<file path="src/rtl/lcd_write_engine_if.sv">
// Requester/panel-side bundle for lcd_write_engine: byte handshake, status and LCD pins.
// DW must be 4 when the engine runs a 4-bit bus, 8 otherwise.
interface lcd_write_engine_if #(
  parameter int DW = 8
);
  logic [7:0]    iDATA;
  logic          iRS;
  logic          iSingle;
  logic          iValid;
  logic          oReady;
  logic          oDone;
  logic          oBusy;
  logic [DW-1:0] LCD_DATA;
  logic          LCD_RW;
  logic          LCD_EN;
  logic          LCD_RS;
  logic [2:0]    dbg_state;

  // Handshake: a byte transfers on the rising clock edge where iValid && oReady;
  // iDATA/iRS/iSingle are sampled on that edge, iValid while busy is dropped.
  modport slave (
    input  iDATA, iRS, iSingle, iValid,
    output oReady, oDone, oBusy, LCD_DATA, LCD_RW, LCD_EN, LCD_RS, dbg_state
  );

  modport master (
    output iDATA, iRS, iSingle, iValid,
    input  oReady, oDone, oBusy, LCD_DATA, LCD_RW, LCD_EN, LCD_RS, dbg_state
  );
endinterface

</file>
<file path="src/rtl/lcd_write_engine.sv">
// HD44780-class LCD write engine: one byte per handshake, 8-bit or two-nibble 4-bit bus,
// programmable setup/enable/hold timing and a post-write busy wait (long after clear/home).
module lcd_write_engine #(
  parameter int BUS_4BIT      = 0,
  parameter int SETUP_CYC     = 2,
  parameter int EN_HIGH_CYC   = 12,
  parameter int HOLD_CYC      = 2,
  parameter int CMD_WAIT_CYC  = 2000,
  parameter int LONG_WAIT_CYC = 80000,
  parameter int CNT_W         = 17
) (
  input  logic             iCLK,
  input  logic             reset,
  lcd_write_engine_if.slave bus
);

  localparam int DW = (BUS_4BIT != 0) ? 4 : 8;

  localparam logic [CNT_W-1:0] SETUP_LAST = CNT_W'(SETUP_CYC - 1);
  localparam logic [CNT_W-1:0] EN_LAST    = CNT_W'(EN_HIGH_CYC - 1);
  localparam logic [CNT_W-1:0] HOLD_LAST  = CNT_W'(HOLD_CYC - 1);
  localparam logic [CNT_W-1:0] CMD_LAST   = (CMD_WAIT_CYC > 0)  ? CNT_W'(CMD_WAIT_CYC - 1)  : '0;
  localparam logic [CNT_W-1:0] LONG_LAST  = (LONG_WAIT_CYC > 0) ? CNT_W'(LONG_WAIT_CYC - 1) : '0;
  localparam bit               CMD_NONE   = (CMD_WAIT_CYC == 0);
  localparam bit               LONG_NONE  = (LONG_WAIT_CYC == 0);

  typedef enum logic [2:0] {
    S_IDLE  = 3'd0,
    S_SETUP = 3'd1,
    S_EN_HI = 3'd2,
    S_HOLD  = 3'd3,
    S_WAIT  = 3'd4,
    S_DONE  = 3'd5
  } state_t;

  state_t           state_q, state_d;
  logic [CNT_W-1:0] cnt_q, cnt_d;
  logic [3:0]       lo_q;
  logic             single_q;
  logic             long_q;
  logic             second_q;
  logic [DW-1:0]    lcd_data_q;
  logic             lcd_rs_q;
  logic             lcd_en_q;

  logic             accept;
  logic             is_long;
  logic             more_nibble;
  logic             wait_none;
  logic [CNT_W-1:0] wait_last;
  logic             load_second;
  logic [DW-1:0]    first_part;
  logic [DW-1:0]    second_part;

  assign accept  = bus.iValid && (state_q == S_IDLE);
  // Clear (0x01) and return-home (0x02/0x03) need the long busy wait.
  assign is_long = !bus.iRS && (bus.iDATA[7:2] == 6'd0) && (bus.iDATA[1:0] != 2'd0);

  assign more_nibble = (BUS_4BIT != 0) && !second_q && !single_q;
  assign wait_none   = long_q ? LONG_NONE : CMD_NONE;
  assign wait_last   = long_q ? LONG_LAST : CMD_LAST;

  always_comb begin
    first_part  = '0;
    second_part = '0;
    if (BUS_4BIT != 0) begin
      first_part  = DW'(bus.iDATA[7:4]);
      second_part = DW'(lo_q);
    end else begin
      first_part  = DW'(bus.iDATA);
    end
  end

  always_comb begin
    state_d     = state_q;
    load_second = 1'b0;
    case (state_q)
      S_IDLE:  if (accept) state_d = S_SETUP;
      S_SETUP: if (cnt_q == SETUP_LAST) state_d = S_EN_HI;
      S_EN_HI: if (cnt_q == EN_LAST) state_d = S_HOLD;
      S_HOLD: begin
        if (cnt_q == HOLD_LAST) begin
          if (more_nibble) begin
            state_d     = S_SETUP;
            load_second = 1'b1;
          end else if (wait_none) begin
            state_d = S_DONE;
          end else begin
            state_d = S_WAIT;
          end
        end
      end
      S_WAIT:  if (cnt_q == wait_last) state_d = S_DONE;
      S_DONE:  state_d = S_IDLE;
      default: state_d = S_IDLE;
    endcase
  end

  // Counter restarts on every state entry (including the SETUP re-entry for the low
  // nibble) and is parked at zero in IDLE/DONE so it can never wrap.
  always_comb begin
    if ((state_d != state_q) || load_second || (state_q == S_IDLE) || (state_q == S_DONE)) begin
      cnt_d = '0;
    end else begin
      cnt_d = cnt_q + 1'b1;
    end
  end

  always_ff @(posedge iCLK or posedge reset) begin
    if (reset) begin
      state_q    <= S_IDLE;
      cnt_q      <= '0;
      lo_q       <= '0;
      single_q   <= 1'b0;
      long_q     <= 1'b0;
      second_q   <= 1'b0;
      lcd_data_q <= '0;
      lcd_rs_q   <= 1'b0;
      lcd_en_q   <= 1'b0;
    end else begin
      state_q  <= state_d;
      cnt_q    <= cnt_d;
      lcd_en_q <= (state_d == S_EN_HI);
      if (accept) begin
        lo_q       <= bus.iDATA[3:0];
        single_q   <= (BUS_4BIT != 0) && bus.iSingle;
        long_q     <= is_long;
        second_q   <= 1'b0;
        lcd_rs_q   <= bus.iRS;
        lcd_data_q <= first_part;
      end else if (load_second) begin
        second_q   <= 1'b1;
        lcd_data_q <= second_part;
      end
    end
  end

  assign bus.oReady    = (state_q == S_IDLE);
  assign bus.oBusy     = (state_q != S_IDLE);
  assign bus.oDone     = (state_q == S_DONE);
  assign bus.LCD_DATA  = lcd_data_q;
  assign bus.LCD_RS    = lcd_rs_q;
  assign bus.LCD_EN    = lcd_en_q;
  assign bus.LCD_RW    = 1'b0;
  assign bus.dbg_state = state_q;

endmodule

</file>
<file path="src/flat_wrapper.sv">
// flat-port wrapper written by rule: the top's interface ports become plain ports
module lcd_write_engine_flat 
#(
  parameter int BUS_4BIT      = 0,
  parameter int SETUP_CYC     = 2,
  parameter int EN_HIGH_CYC   = 12,
  parameter int HOLD_CYC      = 2,
  parameter int CMD_WAIT_CYC  = 2000,
  parameter int LONG_WAIT_CYC = 80000,
  parameter int CNT_W         = 17
)
  (iCLK, reset, bus_iDATA, bus_iRS, bus_iSingle, bus_iValid, bus_oReady, bus_oDone, bus_oBusy, bus_LCD_DATA, bus_LCD_RW, bus_LCD_EN, bus_LCD_RS, bus_dbg_state);
  lcd_write_engine_if #(.DW(8)) bus_i ();
  input  logic iCLK;
  input  logic reset;
  input wire logic [$bits(bus_i.iDATA)-1:0] bus_iDATA;
  input wire logic [$bits(bus_i.iRS)-1:0] bus_iRS;
  input wire logic [$bits(bus_i.iSingle)-1:0] bus_iSingle;
  input wire logic [$bits(bus_i.iValid)-1:0] bus_iValid;
  output wire logic [$bits(bus_i.oReady)-1:0] bus_oReady;
  output wire logic [$bits(bus_i.oDone)-1:0] bus_oDone;
  output wire logic [$bits(bus_i.oBusy)-1:0] bus_oBusy;
  output wire logic [$bits(bus_i.LCD_DATA)-1:0] bus_LCD_DATA;
  output wire logic [$bits(bus_i.LCD_RW)-1:0] bus_LCD_RW;
  output wire logic [$bits(bus_i.LCD_EN)-1:0] bus_LCD_EN;
  output wire logic [$bits(bus_i.LCD_RS)-1:0] bus_LCD_RS;
  output wire logic [$bits(bus_i.dbg_state)-1:0] bus_dbg_state;
  assign bus_i.iDATA = bus_iDATA;
  assign bus_i.iRS = bus_iRS;
  assign bus_i.iSingle = bus_iSingle;
  assign bus_i.iValid = bus_iValid;
  assign bus_oReady = bus_i.oReady;
  assign bus_oDone = bus_i.oDone;
  assign bus_oBusy = bus_i.oBusy;
  assign bus_LCD_DATA = bus_i.LCD_DATA;
  assign bus_LCD_RW = bus_i.LCD_RW;
  assign bus_LCD_EN = bus_i.LCD_EN;
  assign bus_LCD_RS = bus_i.LCD_RS;
  assign bus_dbg_state = bus_i.dbg_state;
  lcd_write_engine #(.BUS_4BIT(BUS_4BIT), .SETUP_CYC(SETUP_CYC), .EN_HIGH_CYC(EN_HIGH_CYC), .HOLD_CYC(HOLD_CYC), .CMD_WAIT_CYC(CMD_WAIT_CYC), .LONG_WAIT_CYC(LONG_WAIT_CYC), .CNT_W(CNT_W)) u_core (.iCLK(iCLK), .reset(reset), .bus(bus_i));
endmodule
</file>
<file path="config.mk">
export PLATFORM = asap7
export DESIGN_NAME = lcd_write_engine_flat
export DESIGN_NICKNAME = d
export VERILOG_FILES = /design/src/rtl/lcd_write_engine_if.sv /design/src/rtl/lcd_write_engine.sv /design/src/flat_wrapper.sv
export SDC_FILE = /design/constraint.sdc
export NUM_CORES = 1
export LEC_CHECK = 0
export ABC_AREA = 0
export BUFFER_PORTS_ARGS = -buffer_cell BUFx2_ASAP7_75t_R
export CORE_MARGIN = 2
export CORE_UTILIZATION = 51
export CORNER = WC
export CTS_CLUSTER_SIZE = 10
export DETAILED_ROUTE_END_ITERATION = 16
export PLACE_DENSITY = 0.77
export SETUP_SLACK_MARGIN = 30.0
export SLEW_MARGIN = 10
export SYNTH_ARGS = -nofsm -noshare
export SYNTH_HDL_FRONTEND = slang
export SYNTH_SLANG_ARGS = --single-unit
</file>
<file path="constraint.sdc">
# times in ps, capacitances in fF
create_clock -name iCLK -period 446 [get_ports iCLK]
set_input_delay 22.3 -clock iCLK [delete_from_list [all_inputs] [get_ports iCLK]]
set_output_delay 22.3 -clock iCLK [all_outputs]
set_load 1 [all_outputs]
</file>
==> results of run 1 <==
==> cell families (layout without fill, tap and decap cells) <==
kind of cell | Yosys count | in the layout | synth area share
AO/OA/AOI/OAI | 49 | 51 | 0.2024
AND/OR/NAND/NOR | 49 | 49 | 0.1900
buffers and inverters | 40 | 100 | 0.1060
flip-flops | 31 | 31 | 0.4543
XOR/XNOR | 7 | 7 | 0.04397
other | 2 | 32 | 0.003382
==> cell usage after synthesis <==
cell	instances	area [um^2]
AND2x2	2	0.1750
AND3x1	6	0.5249
AND4x1	3	0.3062
AND4x2	1	0.1166
AND5x2	1	0.2916
AO21x1	11	0.9623
AO221x2	1	0.1604
AO22x1	1	0.1312
AOI211x1	1	0.1750
AOI21x1	1	0.1166
BUFx2	11	0.8019
BUFx3	1	0.08748
BUFx6f	6	0.8748
DFFASRHQNx1	31	11.75
INVx1	21	0.9185
INVx2	1	0.05832
NAND2x1	11	0.9623
NOR2x1	3	0.2624
NOR3x1	1	0.1604
OA211x2	10	1.166
OA21x2	19	1.939
OAI21x1	5	0.5832
OR2x2	3	0.2624
OR3x1	7	0.6124
OR4x1	3	0.3062
OR4x2	1	0.1166
OR5x1	7	0.8165
TIEHIx1	1	0.04374
TIELOx1	1	0.04374
XNOR2x1	1	0.1750
XNOR2x2	3	0.4811
XOR2x2	3	0.4811
==> placed cells by master (no fill, tap or decap), types with 2 or more instances in the layout <==
cell         synthesis  routed
BUFx2               11      71
DFFASRHQNx1         31      31
TIEHIx1              1      31
INVx1               21      20
OA21x2              19      19
OA211x2             10      12
NAND2x1             11      11
AO21x1              11      11
OR5x1                7       7
OR3x1                7       7
AND3x1               6       6
OAI21x1              5       5
BUFx3                1       5
NOR2x1               3       3
AND4x1               3       3
XNOR2x2              3       3
OR2x2                3       3
OR4x1                3       3
XOR2x2               3       3
INVx2                1       2
AND2x2               2       2
BUFx6f               6       2
==> power breakdown <==
group / total, uW / internal, uW / leakage, uW / switching [uW]
registers: 37.3 / 37.3 / 0.0609 / 0
logic: 6.89 / 2.40 / 0.348 / 4.15
clock network: 29.9 / 10.6 / 0.00566 / 19.2
total: 74.1 / 50.3 / 0.415 / 23.4
==> metrics by stage <==
| stage | std cells | hold WS [ps] | utilization | total power [uW] | instance area [um^2] |
|---|---|---|---|---|---|
| 2_1_floorplan | 208 | 37.15 | - | 41.87 | 27.40 |
| 3_3_place_gp | 291 | 64.17 | 0.6465 | 43.52 | 30.63 |
| 3_5_place_dp | 291 | 64.58 | 0.6465 | 43.57 | 30.63 |
| 4_1_cts | 314 | 3.123 | 0.6871 | 73.89 | 32.56 |
| 5_1_grt | 320 | 0.4301 | 0.6969 | 77.01 | 33.02 |
| 6_report | 320 | 5.390 | 0.6969 | 74.12 | 33.02 |
==> state kept, by name, summed over array words and instances, names as in the netlist <==
signal	cells
u_core.bus.LCD_DATA	8
u_core.bus.LCD_EN	1
u_core.bus.LCD_RS	1
u_core.bus.dbg_state	3
u_core.cnt_q	17
u_core.long_q	1
==> layout make-up <==
type / instances / area (um^2) / area share
tap: 50 / 1.458 / 0.04415
timing repair buffer: 72 / 5.468 / 0.1656
inverter: 22 / 0.9914 / 0.03002
multi-input combinational: 107 / 11.52 / 0.3488
tie: 32 / 1.400 / 0.04238
clock buffer: 6 / 0.4374 / 0.01325
sequential: 31 / 11.75 / 0.3559
==> critical path: stages, from the launching register on <==
cell         delay (ps)
DFFASRHQNx1         102
OR5x1                84
OR5x1                86
OR4x1                63
XOR2x2               50
OA21x2               30
==> repair_timing <==
action                     in CTS  in global routing
hold buffers                   10                  5
cloned                          2                  0
hold endpoints to repair       41                  5
setup endpoints to repair      19                 19
pin swaps                      16                  6
resized for setup               3                  2
setup buffers                   5                  1
==> per-layer routing <==
metal,global-route usage,up-vias
M4,0.02108,19
M1,-,765
M6,0,0
M5,0.01500,0
M3,0.1011,141
M2,0.1212,1049
M7,0,-
==> final timing paths <==
path                                                      to  slack, ps  depth (start not counted)
hold / removal                     u_core.long_q$_DFFE_PP0P_          5                          4
hold reg to reg                  u_core.bus.LCD_EN$_DFF_PP0_        117                          1
setup / recovery                  u_core.cnt_q[13]$_DFF_PP0_       -0.4                          5
min in group asynchronous  u_core.bus.dbg_state[0]$_DFF_PP0_         19                          3
setup reg to reg                  u_core.cnt_q[13]$_DFF_PP0_       -0.4                          5
max in group asynchronous         u_core.cnt_q[13]$_DFF_PP0_        373                          3
==> results_dict.tcl, run 1 <==
set metrics [dict create \
    synthDistinctLibCells 32 \
    cts_num_sinks 31 \
    clock_latency_ps 74 \
    chipWidth_um 11.12 \
    die_area_um2 123.7 \
    crit_path_start "u_core.cnt_q[2]$_DFF_PP0_" \
    synth-seq-area-share 0.4543 \
    clk_pin_slew_ps 42 \
    powerDensity_nw_per_um2 2244 \
    hold_viol_final 0 \
    synth_area_um2 25.87 \
    max_freq_mhz 2240 \
    clock_path_buffers 2 \
    ios 30 \
    coreArea_um2 47.39 \
    post-route-period-util 1.001 \
    overflow 0 \
    synth_seq_cells 31 \
    syn_inst 178 \
    violations "setup timing" \
    hold_start "bus_iDATA[2]" \
    ant_nets 0 \
    setup_ws_ps -0.3905 \
    cts_tree "done" \
    skew_ps 7.042 \
    worst_setup_path_start_kind "register" \
    fin_setup_tns_ps -0.3905 \
    initial_core_util 0.5458 \
    fin_nets 284 \
    status "finished, violations left" \
    setup_viol 1 \
    slew_viol_final 0 \
    worst_pin_slew_ps 206.2 \
    cap_viol_max_count 0 \
    place_hpwl_um 372.2 \
    gp_congestion 0.5745 \
    rows 25 \
    die_y_um 11.12 \
    rsz0062_at_grt "true" \
    post-place-ws_ps -31.99 \
    area_growth_syn_to_layout_pct 27.68 \
    cp_data_required_time_ps 490 \
    htreeDepth 2 \
    hold_path_class "primary input to register" \
    dr_wl_m3_um 255 \
    period_needed_ps 446.4 \
    grt_pass1_wl_um 870 \
    dr.first_iter.drc_count 56 \
    drt-total-wl_um 532 \
    grt_max_degree 32 \
    ys_warn_count 1 \
    top_layer "M5" \
    drc_errors 0 \
    r2r-start "u_core.cnt_q[2]$_DFF_PP0_" \
    num-fill-cells 265 \
    routed_via_density 6.169 \
    drive_gt1_frac 0.4667 \
    cts-root-buf "BUFx2" \
    ir_worst_vdd_mv 0.7492 \
    avgSynthCellArea_um2 0.1453 \
    port_buffers 27 \
    first_pass_iters 2 \
    worst_ep_arrival_time_ps 490 \
    grt_pass1_vias 1852 \
    cp_max_fo 5 \
    antennaDiodeCount 0 \
    dr_total_vias 1974 \
    m4_length_um 56 \
    grt_use_total 0.05306 \
    drt-wirelength-per-cell_um 1.663 \
    crit_type "register to register" \
    numCtsBuffers 5 \
    leakagePower_uw 0.4145 \
    m2_length_um 203 \
    cp-end-kind "register" \
    maxSlewHeadroom 0.3557 \
]
Power figures use the tool's default switching activity.
==> inputs of run 2 (changes only) <==
--- a/config.mk
+++ b/config.mk
@@ -8,12 +8,13 @@
 export ABC_AREA = 0
 export BUFFER_PORTS_ARGS = -buffer_cell BUFx2_ASAP7_75t_R
 export CORE_MARGIN = 2
-export CORE_UTILIZATION = 51
+export CORE_UTILIZATION = 61
 export CORNER = WC
 export CTS_CLUSTER_SIZE = 10
 export DETAILED_ROUTE_END_ITERATION = 16
-export PLACE_DENSITY = 0.77
+export PLACE_DENSITY = 0.86
 export SETUP_SLACK_MARGIN = 30.0
+export SKIP_CTS_REPAIR_TIMING = 1
 export SLEW_MARGIN = 10
 export SYNTH_ARGS = -nofsm -noshare
 export SYNTH_HDL_FRONTEND = slang
==> constraint.sdc (replaced) <==
# times in ps, capacitances in fF
create_clock -name iCLK -period 560 [get_ports iCLK]
set_input_delay 28 -clock iCLK [delete_from_list [all_inputs] [get_ports iCLK]]
set_output_delay 28 -clock iCLK [all_outputs]
set_load 1 [all_outputs]
==> run 2 against run 1 <==
Critical path depth unchanged. Combinational power fell by 27%. Sequential power is 20% lower. Register-to-register slack better by 58 ps. The run now ends clean. Largest power group unchanged. Wire length down 9.0%. Via count shrank 4.9%. Critical path type unchanged. Total power fell by 21%. Clock-buffer cell count did not move. Highest routed layer unchanged. Clock power down 20%. Sequential cell count is the same.
==> results_dict.tcl, run 2 (synthesized netlist as in run 1, its figures left out) <==
set metrics [dict create \
    die_y_um 10.51 \
    min_path_cells 4 \
    combPwrFrac 0.086 \
    clock_latency_ps 73 \
    cp_slowest_stage_delay_ps 120 \
    maxSlewHeadroom 0.3561 \
    numCtsBuffers 5 \
    p_seq_frac 0.508 \
    slew_viol_final 0 \
    num-fill-cells 197 \
    port_buffers 27 \
    gp_congestion 0.5698 \
    worst_setup_path_start_kind "register" \
    drt-total-wl_um 484 \
    leakagePower_uw 0.3528 \
    hold_start "bus_iRS" \
    hold_path_class "primary input to register" \
    cap_viol_max_count 0 \
    dr_total_vias 1877 \
    cp_data_required_time_ps 607 \
    placed_cell_area_um2 29.25 \
    grt_max_degree 32 \
    chipWidth_um 10.51 \
    die_area_um2 110.5 \
    mostFrequentLayoutCells "BUFx2 (50), DFFASRHQNx1 (31), TIEHIx1 (31)" \
    post-place-ws_ps 65.09 \
    cts-root-buf "BUFx2" \
    status "completed" \
    power_switching_share 0.3152 \
    cp_cell_sequence "OR5x1, OR5x1, OR4x1, XOR2x2, OA21x2" \
    r2r-end "u_core.cnt_q[13]$_DFF_PP0_" \
    worst_pin_slew_ps 206.0 \
    ant_nets 0 \
    final_util 0.7621 \
    grt_pass1_vias 1630 \
    ir_worst_vdd_mv 1.006 \
    period_needed_ps 502.3 \
    powerDensity_nw_per_um2 1925 \
    switchingPower_uw 18.46 \
    cts_tree "done" \
    p_int_uw 39.74 \
    crit_top_cell "OR5x1" \
    area_growth_syn_to_layout_pct 17.59 \
    initial_core_util 0.6482 \
    multi_input_area_um2 11.28 \
    final_common_cell "BUFx2" \
    antennaDiodeCount 0 \
    largest_register_ffs 17 \
    setup_viol 0 \
    drive_gt1_frac 0.4000 \
    post-route-period-util 0.8970 \
    regMostFlops "u_core.cnt_q" \
    overflow 0 \
    min_to "u_core.long_q$_DFFE_PP0P_" \
    drc_errors 0 \
    cp-end-kind "register" \
    reg2regPathDepth 5 \
    r2r-start "u_core.cnt_q[2]$_DFF_PP0_" \
    hold_viol_final 0 \
    ios 30 \
    stdcell_area_um2 30.41 \
    clock_path_buffers 2 \
    fin_setup_tns_ps 0 \
    coreArea_um2 39.91 \
    max_freq_mhz 1991 \
    grt_pass1_wl_um 768 \
    fin_nets 254 \
    skew_ps 7.088 \
    dr.first_iter.drc_count 29 \
    regArea_um2 11.75 \
    clk_pin_slew_ps 40 \
    first_pass_iters 2 \
    cp_slowest_cell "DFFASRHQNx1" \
    crit_type "register to register" \
    cts_num_sinks 31 \
    rows 23 \
    setup_ws_ps 57.66 \
    power_frac_clock 0.406 \
    worst_ep_arrival_time_ps 550 \
    grt_use_total 0.05297 \
    htreeDepth 2 \
    routed_via_density 6.563 \
    r2r_setup_slack_ps 58 \
    drt-wirelength-per-cell_um 1.692 \
    place_hpwl_um 362.7 \
    rsz0062_at_grt "false" \
    cp_max_fo 8 \
]
==> run 2: worst max-delay path by stage <==
stage	slack, ps	start	end	depth (start not counted)
3_5_place_dp	65	u_core.cnt_q[2]$_DFF_PP0_	u_core.cnt_q[13]$_DFF_PP0_	5
4_1_cts	59	u_core.cnt_q[2]$_DFF_PP0_	u_core.cnt_q[13]$_DFF_PP0_	5
5_1_grt	55	u_core.cnt_q[2]$_DFF_PP0_	u_core.cnt_q[13]$_DFF_PP0_	5
2_1_floorplan	62	u_core.cnt_q[0]$_DFF_PP0_	u_core.cnt_q[13]$_DFF_PP0_	6
3_3_place_gp	66	u_core.cnt_q[2]$_DFF_PP0_	u_core.cnt_q[13]$_DFF_PP0_	5
6_report	58	u_core.cnt_q[2]$_DFF_PP0_	u_core.cnt_q[13]$_DFF_PP0_	5
==> run 2: power by group through the flow <==
stage / sequential, uW / combinational, uW / clock, uW
after global routing: 29.7 / 5.32 / 25.8
after floorplan: 30.7 / 2.68 / 0
after detailed placement: 30.7 / 4.00 / 0
after CTS: 29.7 / 4.01 / 24.1
final: 29.8 / 5.04 / 23.8
after global placement: 30.7 / 3.95 / 0
==> run 2: per-stage QoR <==
stage | hold slack (ps) | total power, uW | cells
3_3_place_gp | 70.14 | 34.67 | 270
6_report | 11.81 | 58.55 | 286
2_1_floorplan | 42.85 | 33.41 | 208
5_1_grt | 7.375 | 60.87 | 286
4_1_cts | -16.78 | 57.88 | 276
3_5_place_dp | 70.50 | 34.72 | 270
==> run 2: metal layers <==
layer	track usage	vias to the layer above	routed length (um)
M7	0	-	0
M6	0	0	0
M5	0.02062	0	14
M4	0.01568	18	38
M3	0.1036	110	246
M2	0.1183	1050	185
M1	-	699	-
==> run 2: worst max-delay path, delay by kind of cell, from the launching register on <==
| family | cells | cell delay, ps |
|---|---|---|
| AOI/OAI and AO/OA | 1 | 31 |
| xor gates and xnor gates | 1 | 52 |
| DFF | 1 | 120 |
| and+or+nand+nor | 3 | 274 |
==> run 2: final cells by class <==
| cell class | count | area share |
|---|---|---|
| clock buffers | 6 | 0.01438 |
| inverters | 22 | 0.03260 |
| multi-input cells | 105 | 0.3710 |
| flip-flops and latches | 31 | 0.3864 |
| well taps | 46 | 0.04410 |
| tie cells | 32 | 0.04602 |
| repair buffers | 44 | 0.1055 |
==> inputs of run 3 (changes only) <==
--- a/config.mk
+++ b/config.mk
@@ -7,7 +7,6 @@
 export LEC_CHECK = 0
 export ABC_AREA = 0
 export BUFFER_PORTS_ARGS = -buffer_cell BUFx2_ASAP7_75t_R
-export CORE_MARGIN = 2
 export CORE_UTILIZATION = 61
 export CORNER = WC
 export CTS_CLUSTER_SIZE = 10
==> run 3 against run 2 <==
Combinational power shrank 2%. Highest routed layer unchanged. Critical path depth is the same. Setup slack lost 8.6 ps. Final cell count is the same. Clock power is essentially flat. Sequential share of layout area is the same. The flow now finishes with violations (hold timing). Core utilization shrank 0.64 points. First-iteration DRC count grew 10%. Sequential power is essentially flat. Clock skew shrank 0.22 ps. Total power is essentially flat.
==> results_dict.tcl, run 3 (synthesized netlist as in run 1, its figures left out) <==
set metrics [dict create \
    status "finished, violations left" \
    violations "hold timing" \
    fin_setup_tns_ps 0 \
    num-fill-cells 198 \
    cts-root-buf "BUFx2" \
    cp_data_required_time_ps 604 \
    first_pass_iters 3 \
    cp_slowest_cell "DFFASRHQNx1" \
    cp_max_fo 8 \
    drive_gt1_frac 0.4000 \
    coreArea_um2 40.24 \
    leakagePower_uw 0.3541 \
    clk_pin_slew_ps 43 \
    drt-total-wl_um 480 \
    mostFrequentLayoutCells "BUFx2 (50), DFFASRHQNx1 (31), TIEHIx1 (31)" \
    stdcell_area_um2 30.41 \
    largest_register_ffs 17 \
    r2r_setup_slack_ps 49 \
    powerDensity_nw_per_um2 1925 \
    skew_ps 6.871 \
    worst_pin_slew_ps 204.1 \
    period_needed_ps 510.9 \
    overflow 0 \
    hold_viol_final 7 \
    port_buffers 27 \
    grt_use_total 0.08692 \
    dr_total_vias 1883 \
    maxSlewHeadroom 0.3621 \
    slew_viol_final 0 \
    rsz0062_at_grt "false" \
    cp-end-kind "register" \
    cp_top_family "simple AND/OR/NAND/NOR gates" \
    worst_ep_arrival_time_ps 555 \
    drc_errors 0 \
    clock_latency_ps 73 \
    cap_viol_max_count 0 \
    cts_tree "done" \
    antennaDiodeCount 0 \
    die_y_um 8.511 \
    worst-path-buf-inv 0 \
    clock_path_buffers 2 \
    setup_ws_ps 49.06 \
    initial_core_util 0.6428 \
    ios 30 \
    post-route-period-util 0.9124 \
    crit_top_cell "OR5x1" \
    dr.first_iter.drc_count 32 \
    final_util 0.7558 \
    ir_worst_vdd_mv 0.9173 \
    place_hpwl_um 344.3 \
    cts_num_sinks 31 \
    grt_pass1_vias 1752 \
    post-place-ws_ps 58.82 \
    chipWidth_um 8.511 \
    setup_viol 0 \
    worstSetupEndpoint "u_core.cnt_q[13]$_DFF_PP0_" \
    ant_nets 0 \
    drt-wirelength-per-cell_um 1.678 \
    cp_cell_sequence "OR5x1, OR5x1, OR4x1, XOR2x2, OA21x2" \
    area_growth_syn_to_layout_pct 17.59 \
    numCtsBuffers 5 \
    regMostFlops "u_core.cnt_q" \
    worst_setup_path_start_kind "register" \
    grt_max_degree 32 \
    r2r-end "u_core.cnt_q[13]$_DFF_PP0_" \
    worst_hold_slack_ps -1.685 \
    placed_cell_area_um2 29.32 \
    max_freq_mhz 1957 \
    reg2regPathDepth 5 \
    gp_congestion 0.5250 \
    hold_path_class "primary input to async pin" \
    final_common_cell "BUFx2" \
    die_area_um2 72.44 \
    crit_type "register to register" \
    cp_slowest_stage_delay_ps 119 \
    grt_pass1_wl_um 783 \
    htreeDepth 2 \
    crit_cells 5 \
    crit_path_start "u_core.cnt_q[2]$_DFF_PP0_" \
    routed_via_density 6.584 \
    fin_nets 254 \
    rows 23 \
    r2r-start "u_core.cnt_q[2]$_DFF_PP0_" \
]
[run 3: cell counts in the layout (fill, tap and decap cells not counted)]
No cell type changed its count.
[run 3: per-stage QoR]
step                      instances  hold WS [ps]  total power [uW]
after detailed placement        271         70.29             34.70
after global placement          271         69.80             34.65
after floorplan                 208         42.85             33.41
final                           286        -1.685             58.55
after global routing            286         3.314             60.30
after CTS                       277        -14.50             57.66
[run 3: how the worst min path moves through the flow]
stage                      start  slack, ps                                  to
global route               reset          3   u_core.bus.dbg_state[0]$_DFF_PP0_
finish                     reset         -2   u_core.bus.dbg_state[1]$_DFF_PP0_
global placement    bus_iDATA[5]         70  u_core.bus.LCD_DATA[5]$_DFFE_PP0P_
floorplan           bus_iDATA[0]         43  u_core.bus.LCD_DATA[0]$_DFFE_PP0P_
CTS                 bus_iDATA[2]        -14  u_core.bus.LCD_DATA[2]$_DFFE_PP0P_
detailed placement  bus_iDATA[3]         70  u_core.bus.LCD_DATA[3]$_DFFE_PP0P_
[run 3: where the power goes]
group	internal (uW)	total, uW	leakage [uW]	switching [uW]
logic	1.49	4.96	0.288	3.18
registers	29.7	29.7	0.0609	0
clock network	8.49	23.9	0.00566	15.4
total	39.7	58.6	0.354	18.5
[run 3: area by class of cell]
class	count	area, um^2	share of cell area
Timing Repair Buffer	44	3.208	0.1055
Clock buffer	6	0.4374	0.01438
Multi-Input combinational cell	105	11.28	0.3710
Inverter	22	0.9914	0.03260
Sequential cell	31	11.75	0.3864
Tap cell	46	1.341	0.04410
Tie cell	32	1.400	0.04602
[run 3: routing by layer]
metal,global-route usage,routed length [um],vias to the layer above
M5,0.03000,18,0
M4,0.02442,42,20
M3,0.1869,262,108
M1,-,-,699
M7,0,0,-
M2,0.1825,157,1056
M6,0,0,0
[run 3: worst reg2reg max path, stage by stage, from the launching register on]
cell and delay (ps):
DFFASRHQNx1 119, OR5x1 88, OR5x1 118, OR4x1 75
XOR2x2 53, OA21x2 31
